File: config.mk
export PLATFORM = asap7
export DESIGN_NAME = npc_ctrl_flat
export DESIGN_NICKNAME = d
export VERILOG_FILES = /design/src/rtl/npc_ctrl_pkg.sv /design/src/rtl/npc_ctrl_if.sv /design/src/rtl/npc_timeout_cnt.sv /design/src/rtl/npc_ctrl.sv /design/src/flat_wrapper.sv
export SDC_FILE = /design/constraint.sdc
export NUM_CORES = 1
export LEC_CHECK = 0
export BUFFER_PORTS_ARGS = -buffer_cell BUFx4_ASAP7_75t_R
export CORE_AREA = 1.2 1.2 16.1 16.3
export CORNER = TC
export CTS_CLUSTER_SIZE = 28
export DETAILED_ROUTE_END_ITERATION = 10
export DIE_AREA = 0 0 17.3 17.5
export PLACE_DENSITY = 0.68
export REMOVE_ABC_BUFFERS = 1
export SLEW_MARGIN = 20
export SYNTH_ARGS = -nofsm -noshare
export SYNTH_HDL_FRONTEND = slang
export SYNTH_SLANG_ARGS = --single-unit
File: constraint.sdc
# times in ps, capacitances in fF
create_clock -name clk -period 500 [get_ports clk]
set_input_delay 100 -clock clk [delete_from_list [all_inputs] [get_ports clk]]
set_output_delay 100 -clock clk [all_outputs]
set_load 1 [all_outputs]
File: src/rtl/npc_ctrl_pkg.sv
// rtl/npc_ctrl_pkg.sv - shared types and constants for the npc sequencing controller
// Contents: controller state encoding, halt-cause codes, reset instruction/PC
// defaults and the timeout counter width helper.
package npc_ctrl_pkg;

    typedef enum logic [2:0] {
        ST_IDLE  = 3'd0,
        ST_FETCH = 3'd1,
        ST_EXEC  = 3'd2,
        ST_MEM   = 3'd3,
        ST_WB    = 3'd4,
        ST_HALT  = 3'd5
    } state_e;

    localparam logic [1:0] HALT_NONE    = 2'd0;
    localparam logic [1:0] HALT_EBREAK  = 2'd1;
    localparam logic [1:0] HALT_ILLEGAL = 2'd2;
    localparam logic [1:0] HALT_TIMEOUT = 2'd3;

    // addi x0, x0, 0
    localparam logic [31:0] NOP_INST         = 32'h00000013;
    localparam logic [31:0] DEFAULT_RESET_PC = 32'h80000000;

    // Width that holds 0..limit; a disabled (zero) limit still needs one bit.
    function automatic int cnt_width(input int limit);
        return (limit < 1) ? 1 : $clog2(limit + 1);
    endfunction

endpackage

File: src/rtl/npc_ctrl_if.sv
// rtl/npc_ctrl_if.sv - instruction fetch and load/store request/ack port bundle
// master: controller side (drives requests and fetch address)
// slave : memory side (drives acks and fetched instruction)
interface npc_ctrl_if;

    logic        imem_req;
    logic [31:0] imem_addr;
    logic        imem_ack;
    logic [31:0] imem_rdata;
    logic        lsu_req;
    logic        lsu_ack;

    modport master (
        output imem_req,
        output imem_addr,
        output lsu_req,
        input  imem_ack,
        input  imem_rdata,
        input  lsu_ack
    );

    modport slave (
        input  imem_req,
        input  imem_addr,
        input  lsu_req,
        output imem_ack,
        output imem_rdata,
        output lsu_ack
    );

endinterface

File: src/rtl/npc_timeout_cnt.sv
// rtl/npc_timeout_cnt.sv - saturating wait-cycle counter with expiry flag
// Ports:
//   clk, rst  : clock, synchronous active-high reset
//   clear_i   : restart counting from zero (wins over en_i)
//   en_i      : a wait cycle elapsed without acknowledge
//   expired_o : this wait cycle is the LIMIT-th one; never set when LIMIT is 0
module npc_timeout_cnt
    import npc_ctrl_pkg::*;
#(
    parameter int LIMIT = 255
) (
    input  logic clk,
    input  logic rst,
    input  logic clear_i,
    input  logic en_i,
    output logic expired_o
);

    localparam int W = cnt_width(LIMIT);
    localparam logic [W-1:0] MAX_CNT  = W'(LIMIT);
    // Value held during the final permitted wait cycle.
    localparam logic [W-1:0] LAST_CNT = W'(LIMIT - 1);

    logic [W-1:0] count_q, count_d;

    always_comb begin
        count_d = count_q;
        if (clear_i) begin
            count_d = '0;
        end else if (en_i && (count_q != MAX_CNT)) begin
            count_d = count_q + 1'b1;
        end
    end

    always_ff @(posedge clk) begin
        if (rst) begin
            count_q <= '0;
        end else begin
            count_q <= count_d;
        end
    end

    assign expired_o = (LIMIT != 0) && en_i && !clear_i && (count_q == LAST_CNT);

endmodule

File: src/rtl/npc_ctrl.sv
// rtl/npc_ctrl.sv - multi-cycle fetch/execute/memory/write-back sequencer for the npc core
// Ports:
//   clk, rst        : clock, synchronous active-high reset
//   bus (master)    : imem_req/imem_addr/imem_ack/imem_rdata, lsu_req/lsu_ack
//   dec_*           : external decoder flags for the latched instruction
//   next_pc         : external ALU next-PC result
//   pc, inst        : architectural PC and instruction registers
//   reg_wen, commit : register-file write enable, one-cycle retire pulse
//   instret         : retired-instruction counter (wraps)
//   halted, halt_code : sticky stop flag and cause
module npc_ctrl
    import npc_ctrl_pkg::*;
#(
    parameter logic [31:0] RESET_PC    = DEFAULT_RESET_PC,
    parameter int          MEM_TIMEOUT = 255
) (
    input  logic          clk,
    input  logic          rst,
    npc_ctrl_if.master    bus,
    input  logic          dec_is_ebreak,
    input  logic          dec_illegal,
    input  logic          dec_is_mem,
    input  logic          dec_rd_wen,
    input  logic [31:0]   next_pc,
    output logic [31:0]   pc,
    output logic [31:0]   inst,
    output logic          reg_wen,
    output logic          commit,
    output logic [31:0]   instret,
    output logic          halted,
    output logic [1:0]    halt_code
);

    state_e      state_q, state_d;
    logic [31:0] pc_q, pc_d;
    logic [31:0] inst_q, inst_d;
    logic [31:0] instret_q, instret_d;
    logic [1:0]  halt_code_q, halt_code_d;

    logic imem_req, lsu_req;
    logic cnt_clear, cnt_en, cnt_expired;

    // One counter serves both wait states; it is held clear in every other
    // state, so entering FETCH or MEM always starts from zero.
    npc_timeout_cnt #(
        .LIMIT(MEM_TIMEOUT)
    ) u_timeout (
        .clk      (clk),
        .rst      (rst),
        .clear_i  (cnt_clear),
        .en_i     (cnt_en),
        .expired_o(cnt_expired)
    );

    always_comb begin
        state_d     = state_q;
        pc_d        = pc_q;
        inst_d      = inst_q;
        instret_d   = instret_q;
        halt_code_d = halt_code_q;
        imem_req    = 1'b0;
        lsu_req     = 1'b0;
        reg_wen     = 1'b0;
        commit      = 1'b0;
        cnt_clear   = 1'b1;
        cnt_en      = 1'b0;

        case (state_q)
            ST_IDLE: begin
                state_d = ST_FETCH;
            end
            ST_FETCH: begin
                imem_req  = 1'b1;
                cnt_clear = 1'b0;
                cnt_en    = !bus.imem_ack;
                // An ack on the limit cycle is checked first, so it wins.
                if (bus.imem_ack) begin
                    inst_d  = bus.imem_rdata;
                    state_d = ST_EXEC;
                end else if (cnt_expired) begin
                    halt_code_d = HALT_TIMEOUT;
                    state_d     = ST_HALT;
                end
            end
            ST_EXEC: begin
                if (dec_is_ebreak) begin
                    // ebreak itself retires, then the core stops.
                    commit      = 1'b1;
                    instret_d   = instret_q + 32'd1;
                    halt_code_d = HALT_EBREAK;
                    state_d     = ST_HALT;
                end else if (dec_illegal) begin
                    halt_code_d = HALT_ILLEGAL;
                    state_d     = ST_HALT;
                end else if (dec_is_mem) begin
                    state_d = ST_MEM;
                end else begin
                    state_d = ST_WB;
                end
            end
            ST_MEM: begin
                lsu_req   = 1'b1;
                cnt_clear = 1'b0;
                cnt_en    = !bus.lsu_ack;
                if (bus.lsu_ack) begin
                    state_d = ST_WB;
                end else if (cnt_expired) begin
                    halt_code_d = HALT_TIMEOUT;
                    state_d     = ST_HALT;
                end
            end
            ST_WB: begin
                reg_wen   = dec_rd_wen;
                commit    = 1'b1;
                pc_d      = next_pc;
                instret_d = instret_q + 32'd1;
                state_d   = ST_FETCH;
            end
            ST_HALT: begin
                state_d = ST_HALT;
            end
            default: begin
                state_d = ST_IDLE;
            end
        endcase
    end

    always_ff @(posedge clk) begin
        if (rst) begin
            state_q     <= ST_IDLE;
            pc_q        <= RESET_PC;
            inst_q      <= NOP_INST;
            instret_q   <= 32'd0;
            halt_code_q <= HALT_NONE;
        end else begin
            state_q     <= state_d;
            pc_q        <= pc_d;
            inst_q      <= inst_d;
            instret_q   <= instret_d;
            halt_code_q <= halt_code_d;
        end
    end

    assign bus.imem_req  = imem_req;
    assign bus.imem_addr = pc_q;
    assign bus.lsu_req   = lsu_req;

    assign pc        = pc_q;
    assign inst      = inst_q;
    assign instret   = instret_q;
    assign halted    = (state_q == ST_HALT);
    assign halt_code = halt_code_q;

endmodule

File: src/flat_wrapper.sv
// flat-port wrapper written by rule: the top's interface ports become plain ports
module npc_ctrl_flat import npc_ctrl_pkg::*;
#(
    parameter logic [31:0] RESET_PC    = DEFAULT_RESET_PC,
    parameter int          MEM_TIMEOUT = 255
)
  (clk, rst, dec_is_ebreak, dec_illegal, dec_is_mem, dec_rd_wen, next_pc, pc, inst, reg_wen, commit, instret, halted, halt_code, bus_imem_req, bus_imem_addr, bus_lsu_req, bus_imem_ack, bus_imem_rdata, bus_lsu_ack);
  npc_ctrl_if bus_i ();
  input  logic clk;
  input  logic rst;
  input  logic dec_is_ebreak;
  input  logic dec_illegal;
  input  logic dec_is_mem;
  input  logic dec_rd_wen;
  input  logic [31:0] next_pc;
  output logic [31:0] pc;
  output logic [31:0] inst;
  output logic reg_wen;
  output logic commit;
  output logic [31:0] instret;
  output logic halted;
  output logic [1:0] halt_code;
  output wire logic [$bits(bus_i.imem_req)-1:0] bus_imem_req;
  output wire logic [$bits(bus_i.imem_addr)-1:0] bus_imem_addr;
  output wire logic [$bits(bus_i.lsu_req)-1:0] bus_lsu_req;
  input wire logic [$bits(bus_i.imem_ack)-1:0] bus_imem_ack;
  input wire logic [$bits(bus_i.imem_rdata)-1:0] bus_imem_rdata;
  input wire logic [$bits(bus_i.lsu_ack)-1:0] bus_lsu_ack;
  assign bus_imem_req = bus_i.imem_req;
  assign bus_imem_addr = bus_i.imem_addr;
  assign bus_lsu_req = bus_i.lsu_req;
  assign bus_i.imem_ack = bus_imem_ack;
  assign bus_i.imem_rdata = bus_imem_rdata;
  assign bus_i.lsu_ack = bus_lsu_ack;
  npc_ctrl #(.RESET_PC(RESET_PC), .MEM_TIMEOUT(MEM_TIMEOUT)) u_core (.clk(clk), .rst(rst), .bus(bus_i), .dec_is_ebreak(dec_is_ebreak), .dec_illegal(dec_illegal), .dec_is_mem(dec_is_mem), .dec_rd_wen(dec_rd_wen), .next_pc(next_pc), .pc(pc), .inst(inst), .reg_wen(reg_wen), .commit(commit), .instret(instret), .halted(halted), .halt_code(halt_code));
endmodule
==> results of run 1 <==
[cells by family after synthesis]
family	Yosys count	synth area share, %
buffers and inverters	182	13.58
AND/OR/NAND/NOR	172	20.55
AO/OA/AOI/OAI	159	22.85
flip-flops	109	41.75
XOR/XNOR	6	1.264
[critical path: cells and delay by family, from the launching register on]
kind | cells | cell delay (ps)
simple gates | 2 | 110
flops | 1 | 97
buf+inv | 2 | 57
[power groups by stage]
stage / Combinational [W] / Clock [W] / Sequential [W]
global route: 0.0000890 / 0.000169 / 0.000276
global placement: 0.0000849 / 0 / 0.000287
detailed placement: 0.0000851 / 0 / 0.000287
finish: 0.0000845 / 0.000158 / 0.000275
floorplan: 0.0000428 / 0 / 0.000286
CTS: 0.0000854 / 0.000163 / 0.000275
[metrics by stage]
stage	utilization [%]	TNS [ps]	power (W)	instances
after floorplan	-	-256.3	0.0003291	558
after global placement	43.23	0	0.0003718	878
after detailed placement	43.23	0	0.0003719	878
after CTS	44.24	0	0.0005232	894
after global routing	44.24	0	0.0005335	894
final	44.24	0	0.0005182	894
[cell usage in the layout (no fill, tap or decap), types with 10 or more instances in the layout]
cell type  instances
NOR2x1            18
AND2x2            10
DFFHQNx1         109
AO21x1            53
OR4x1             14
OAI21x1           15
INVx1            111
AOI21x1           13
BUFx4            215
NAND2x1           40
OA211x2           65
OR2x2             12
AND3x1            23
OR3x1             40
[worst min path at each step]
stage	from	to	slack, ps
after floorplan	u_core.instret[10]	u_core.instret[10]	58
after global placement	u_core.instret[10]	u_core.instret[10]	61
after detailed placement	u_core.instret[10]	u_core.instret[10]	61
after CTS	rst	u_core.instret[23]	58
after global routing	rst	u_core.instret[27]	56
final	rst	u_core.instret[25]	61
[metal layers]
layer  track usage (%)  up-vias  routed length, µm
M1                   -     2363                  -
M2               15.66     2957                678
M3               11.98      389                747
M4               3.620      169                193
M5               3.608        0                147
M6                   0        0                  0
M7                   0        -                  0
[layout make-up]
| cell class | instances | area share [%] |
|---|---|---|
| timing repair buffer | 210 | 21.97 |
| tap | 110 | 3.288 |
| multi-input combinational | 337 | 34.85 |
| sequential | 109 | 32.58 |
| clock inverter | 3 | 0.4783 |
| clock buffer | 13 | 1.793 |
| inverter | 112 | 5.037 |
[sequential cells by signal, summed over array words and instances, names as in the netlist]
| register | flops |
|---|---|
| u_core.halt_code | 2 |
| u_core.bus.imem_addr | 32 |
| u_core.state_q | 3 |
| u_core.instret | 32 |
| u_core.u_timeout.count_q | 8 |
| u_core.inst | 32 |
==> out/results.txt, run 1 <==
Clock-pin slew was measured on the worst setup and hold paths at 31 ps. After synthesis, the share of flip-flops with an asynchronous set or reset is 0%. In the final layout, the multi-input gates occupy 34.00 µm².

Of all nets on the critical path, the largest fanout is 14. For the buffer depth of the longest clock path, the log shows 2. In the synthesized netlist, the cells that appear most often are INVx1, DFFHQNx1, OA211x2.

The worst hold slack is 61.10 ps, and the signed area change from the synthesized netlist to the final layout is 28.16%. The routed via count was 5,878; the mean post-synth cell area was 0.1212 µm². The launch point of the critical path is u_core.state_q[1]. The H-tree generated during clock tree synthesis spans 3 levels. After synthesis the netlist holds a flip-flop and latch count of 109. The run gives 0 as the final number of max-transition violations. TritonCTS built the clock tree. The sequential share of power is 53.1%, and the routed wirelength normalized by instance count is 1.977 µm. For this design the total switching power over the nets is 0.0001272 W.

The tools report the distinct cell type count after synthesis as 29. Synthesis handed over a netlist of 628 instances. In this run the critical register-to-register path is captured at u_core.bus.imem_addr[3]. Initial DRC count: 141. Across the routed clock network, the largest skew measured is 4.980 ps. The count of final setup violators was 0; the worst hold path stage count was 2. The worst slack at placement is 132.5 ps.

The slowest stage of the critical path belongs to the cell DFFHQNx1. The post-route netlist has 42.47% of its cells at a drive strength greater than 1. Kind of capture point of the worst setup path: a primary output. After routing the design area is 97.55 µm².

The run gives 0 as the total global routing overflow. For flop-to-flop paths, the worst setup slack is 124 ps. Max-capacitance violation count: 0. Endpoint of the worst setup timing path: commit. At the later pin of the worst-skew pair, clock insertion delay measures 68 ps.

The largest area contributor in the netlist was DFFHQNx1. Setup repair after global routing left no endpoint under its margin. Counting cells, the worst reg-to-reg path comes to 5.

The root cell of the clock tree is BUFx4. After synthesis the cells add up to 76.12 µm². The number of instances resized during post-cts repair was 0; the chip height was 17.50 µm. For the total of fill cells in the finished design, the log shows 1,094. The run gives 7.022% as the overall routing resource usage. The run gives 16.3% as the relative contribution of combinational cells to total power.

The clock drives 109 sinks. The DRC violation count after routing came out at 0. Number of warnings printed during yosys synthesis: 1. The congestion estimate from routability-driven global placement came to 0.5395. The peak supply drop is 1.534 mV.

The number of buffers added by the clock tree synthesis step is 9, and the clock network power share is 30.6%. In the post-synthesis netlist, the biggest area contributors are DFFHQNx1, OA211x2, INVx1, AO21x1, BUFx2. During placement, the flow inserted port buffers numbering 206. The final layout contains 851 nets. In this run the power density over the cells is 5312 mW/mm². Measured against its own limit, the worst slew margin works out to 42.04%. Derived from the worst setup path, the maximum achievable clock frequency is 2296 MHz. Number of global-route vias before repair: 5,387. The HPWL after detailed placement is 1341 µm. STA puts the critical path data arrival time at 336 ps.

For this block, the routed nets add up to 1767 µm of wire. By startpoint and endpoint, the worst setup path is classified as flip-flop to primary output. The number of antenna diodes in the final layout is 0.

Hold repair after CTS inserted 0 buffers. The core region is 220.5 µm². Most used standard cell by instance count after synthesis: INVx1.

STA puts the critical path data required time at 400 ps. The share of the Yosys chip area taken by registers is 41.75%. The run gives 55 as the number of rows created at floorplan. STA classifies the critical path startpoint as a flip-flop. The horizontal die dimension was 17.30 µm; the final period demand of the worst path was 435.6 ps. The ratio of final minimum period to clock period was 87.12%; the number of failing hold endpoints at the final stage was 0. In the routed layout, each cell is associated on average with a via count of 6.575.

The number of setup buffers added after CTS is 0. After detailed placement, the total cell area comes to 95.34 µm². For the internal portion of total power, the log shows 0.0003909 W. The tightest min-delay check is of the input port to flip-flop type.

The stage delay of the slowest cell on the critical path was 97 ps. The run finished with clean final reports. The worst register-to-register path begins at u_core.state_q[1].

In this run the remaining antenna-violating nets after routing total 0. For this design the static power due to leakage is 103.8 nW. The die covers 302.8 µm².

For the initial standard-cell utilization of the core, the log shows 34.52%. In this run the count of I/O pins placed on the die edge is 207. The switching fraction of total power is 24.54%. The pre-antenna-repair detailed-routing pass consisted of 4 iterations. Dominant register cell in the synthesized netlist: DFFHQNx1. The global-route wire length before repair was 2747 µm. For the pin with the worst max-slew slack, the measured transition is 185.5 ps. The critical path goes through INVx1 -> OR3x1 -> NAND2x1 -> BUFx4. The run gives 67 as the largest net degree at the start of global routing. Once routing completed, OpenROAD measured the worst setup slack at 64.39 ps. The top cell type by area accounts for 41.75% of the synthesized area.

In the final layout, flip-flops and latches occupy 31.78 µm².
Note: power is estimated with default switching activity, not from simulation.
==> run 2, diff against run 1 <==
--- a/config.mk
+++ b/config.mk
@@ -6,11 +6,11 @@
 export NUM_CORES = 1
 export LEC_CHECK = 0
 export BUFFER_PORTS_ARGS = -buffer_cell BUFx4_ASAP7_75t_R
-export CORE_AREA = 1.2 1.2 16.1 16.3
+export CORE_AREA = 1 1 15.9 16.1
 export CORNER = TC
 export CTS_CLUSTER_SIZE = 28
 export DETAILED_ROUTE_END_ITERATION = 10
-export DIE_AREA = 0 0 17.3 17.5
+export DIE_AREA = 0 0 16.9 17.1
 export PLACE_DENSITY = 0.68
 export REMOVE_ABC_BUFFERS = 1
 export SLEW_MARGIN = 20
==> constraint.sdc (replaced) <==
# times in ps, capacitances in fF
create_clock -name clk -period 500 [get_ports clk]
set_input_delay 100 -clock clk [delete_from_list [all_inputs] [get_ports clk]]
set_output_delay 100 -clock clk [all_outputs]
set_load 2 [all_outputs]
==> out/results.txt, run 2 (synthesis gave the netlist of run 1 again) <==
The final weighted congestion of routability-driven global placement is 0.5423 (+0.52%). Final instance area: 97.74 µm² (+0.19%). The number of nets with antenna violations after routing is 0 (unchanged). The worst min-delay path category was input port to flip-flop. The DRC violation count after routing was 0 (unchanged).

The initial DRC count came out at 161 (+14%). The chip height is 17.10 µm (-2.3%). The worst setup path is launched from a flip-flop. For the core utilization of the finished layout, the log shows 44.32% (+0.086 points). The worst setup path is of the flip-flop to primary output kind.

The final number of max-transition violations is 0 (unchanged), and the placed standard-cell area is 95.46 µm² (+0.12%). The run gives 133.0 ps (+0.5230 ps) as the worst slack at placement. Number of buffers added by the clock tree synthesis step: 9 (unchanged).

The logs give 34.52% (unchanged) for the initial standard-cell utilization of the core and 5,599 (+3.9%) for the number of global-route vias before repair. The tools report the CTS H-tree depth as 3 (unchanged). The leakage component of the power was 104.2 nW (+0.32%). The max-capacitance violation count was 0 (unchanged); the insertion delay of the later-clocked pin in the worst-skew pair was 68 ps (about the same). The number of vias per cell was 6.491 (-1.3%); the total global routing overflow was 0 (unchanged).

The tools report the routed via count as 5,816 (-1.1%). The tools report the maximum clock skew at final layout as 4.810 ps (-0.1698 ps). The share of post-route cells with drive strength above 1 works out to 42.62% (+0.15 points). The logs give 853 (+0.24%) for the total number of nets in the final design and 339 ps (+4 ps) for the arrival time at the worst endpoint. The run gives 0 (unchanged) as the total of hold buffers inserted after clock tree synthesis.

The flow ran to the end, and the final reports show no timing, DRC or antenna violations. The signed area change from the synthesized netlist to the final layout is 28.40%, and the I/O pin total is 207 (unchanged). The power per unit of standard cell area works out to 5375 mW/mm² (+1.2%). The highest net fanout along the worst path works out to 15 (+1). TritonCTS built the clock tree.

The aggregate routed wire length is 1750 µm (-0.96%), and the required arrival time at the worst endpoint is 400 ps (about the same). Stage delay of the slowest cell on the critical path: 97 ps (about the same). For the total clock sinks, the log shows 109 (unchanged).

The tools report the overall routing resource usage as 7.271% (+0.25 points). The commonest non-fill, non-tap cell in the layout was BUFx4. The cell sitting at the root of the clock tree is a BUFx4.

The post-CTS repair timing setup buffer count was 0 (unchanged). The tools report the area of the die as 289.0 µm² (-4.5%). Cell type of the slowest stage on the worst timing path: DFFHQNx1.

The peak supply drop is 1.846 mV (+20%), and the placed wire-length estimate after detailed placement is 1323 µm (-1.4%). The kind of capture point of the worst setup path was a primary output. The critical path goes through INVx1 -> OR3x1 -> NAND2x1 -> BUFx4.

In the layout the commonest cells are BUFx4, INVx1, DFFHQNx1. The count of final setup violators is 0 (unchanged). Horizontal die dimension: 16.90 µm (-2.3%). The slew at the pin closest to its max-slew limit is 156.2 ps (-29.25 ps). The tools report the number of rows created at floorplan as 55 (unchanged). For the antenna cell count, the log shows 0 (unchanged). Worst relative slew slack: 51.18% (+9.1 points). The final period demand of the worst path is 439.1 ps (+3.499 ps), and the ratio of final minimum period to clock period is 87.82% (+0.70 points). The total area of multi-input combinational cells came out at 34.00 µm² (unchanged). Combined flip-flop and latch cell area: 31.78 µm² (unchanged). The clock transition time at the flip-flop clock pins of the worst setup and hold paths was 32 ps (about the same). The global-route wire length before repair is 2743 µm (-0.15%), and the number of failing hold endpoints at the final stage is 0 (unchanged). Setup repair after global routing left no endpoint under its margin. The tools report the largest net degree at the start of global routing as 53 (-21%). The logs give 60.89 ps (-3.499 ps) for the final setup slack of the worst path and 1,119 (+2.3%) for the total of fill cells in the finished design. The core area is 220.5 µm² (unchanged). The logs give 2277 MHz (-0.80%) for the upper clock frequency limit and 3 (-1) for the iteration count of the initial detailed-routing pass. The routed wirelength normalized by instance count was 1.953 µm (-1.2%). The logs give 0 (unchanged) for the number of instances resized during post-cts repair and 2 (unchanged) for the buffer depth of the longest clock path. The total of buffers placed on input and output ports came out at 206 (unchanged).
run 2: cell count changes in the layout (fill, tap and decap cells not counted):
cell / before / now
BUFx2: 1 / 0
BUFx6f: 1 / 0
BUFx3: 3 / 6
INVx3: 2 / 1
INVx5: 0 / 1
INVx6: 0 / 1
run 2: final timing paths:
| check | startpoint | to | slack, ps | cells after the start |
|---|---|---|---|---|
| max reg2reg | u_core.state_q[1] | u_core.bus.imem_addr[29] | 135 | 5 |
| min reg2reg | u_core.instret[10] | u_core.instret[10] | 61 | 1 |
| min | rst | u_core.instret[19] | 61 | 2 |
| max | u_core.state_q[1] | commit | 61 | 4 |
run 2: metrics by stage:
stage | power, W | setup TNS (ps) | cells | hold WS [ps]
6_report | 0.0005253 | 0 | 896 | 61.18
5_1_grt | 0.0005427 | 0 | 896 | 55.73
4_1_cts | 0.0005305 | 0 | 896 | 57.41
3_5_place_dp | 0.0003764 | 0 | 880 | 61.72
3_3_place_gp | 0.0003764 | 0 | 880 | 62.05
2_1_floorplan | 0.0003336 | -269.1 | 558 | 58.00
run 2: critical path: cells and delay by family (launching register included):
family,cells,cell delay (ps)
DFF,1,97
buffers and inverters,2,58
and+or+nand+nor,2,114
run 2: cell type report:
type                            instances  share of cell area [%]
Clock buffer                           12                   1.715
Clock inverter                          4                  0.6265
Inverter                              112                   5.027
Multi-Input combinational cell        337                   34.79
Sequential cell                       109                   32.52
Tap cell                              110                   3.282
Timing Repair Buffer                  212                   22.05
run 2: power breakdown:
group	switching [W]	internal [W]
Sequential	0.00000481	0.000270
Clock	0.0000914	0.0000696
Combinational	0.0000380	0.0000510
Total	0.000134	0.000391
run 2: layer usage:
layer / GRT usage (%) / wire length (µm) / vias to the layer above
M1: - / - / 2367
M2: 15.63 / 659 / 2961
M3: 12.70 / 773 / 339
M4: 3.848 / 175 / 149
M5: 3.983 / 142 / 0
M6: 0 / 0 / 0
M7: 0 / 0 / -
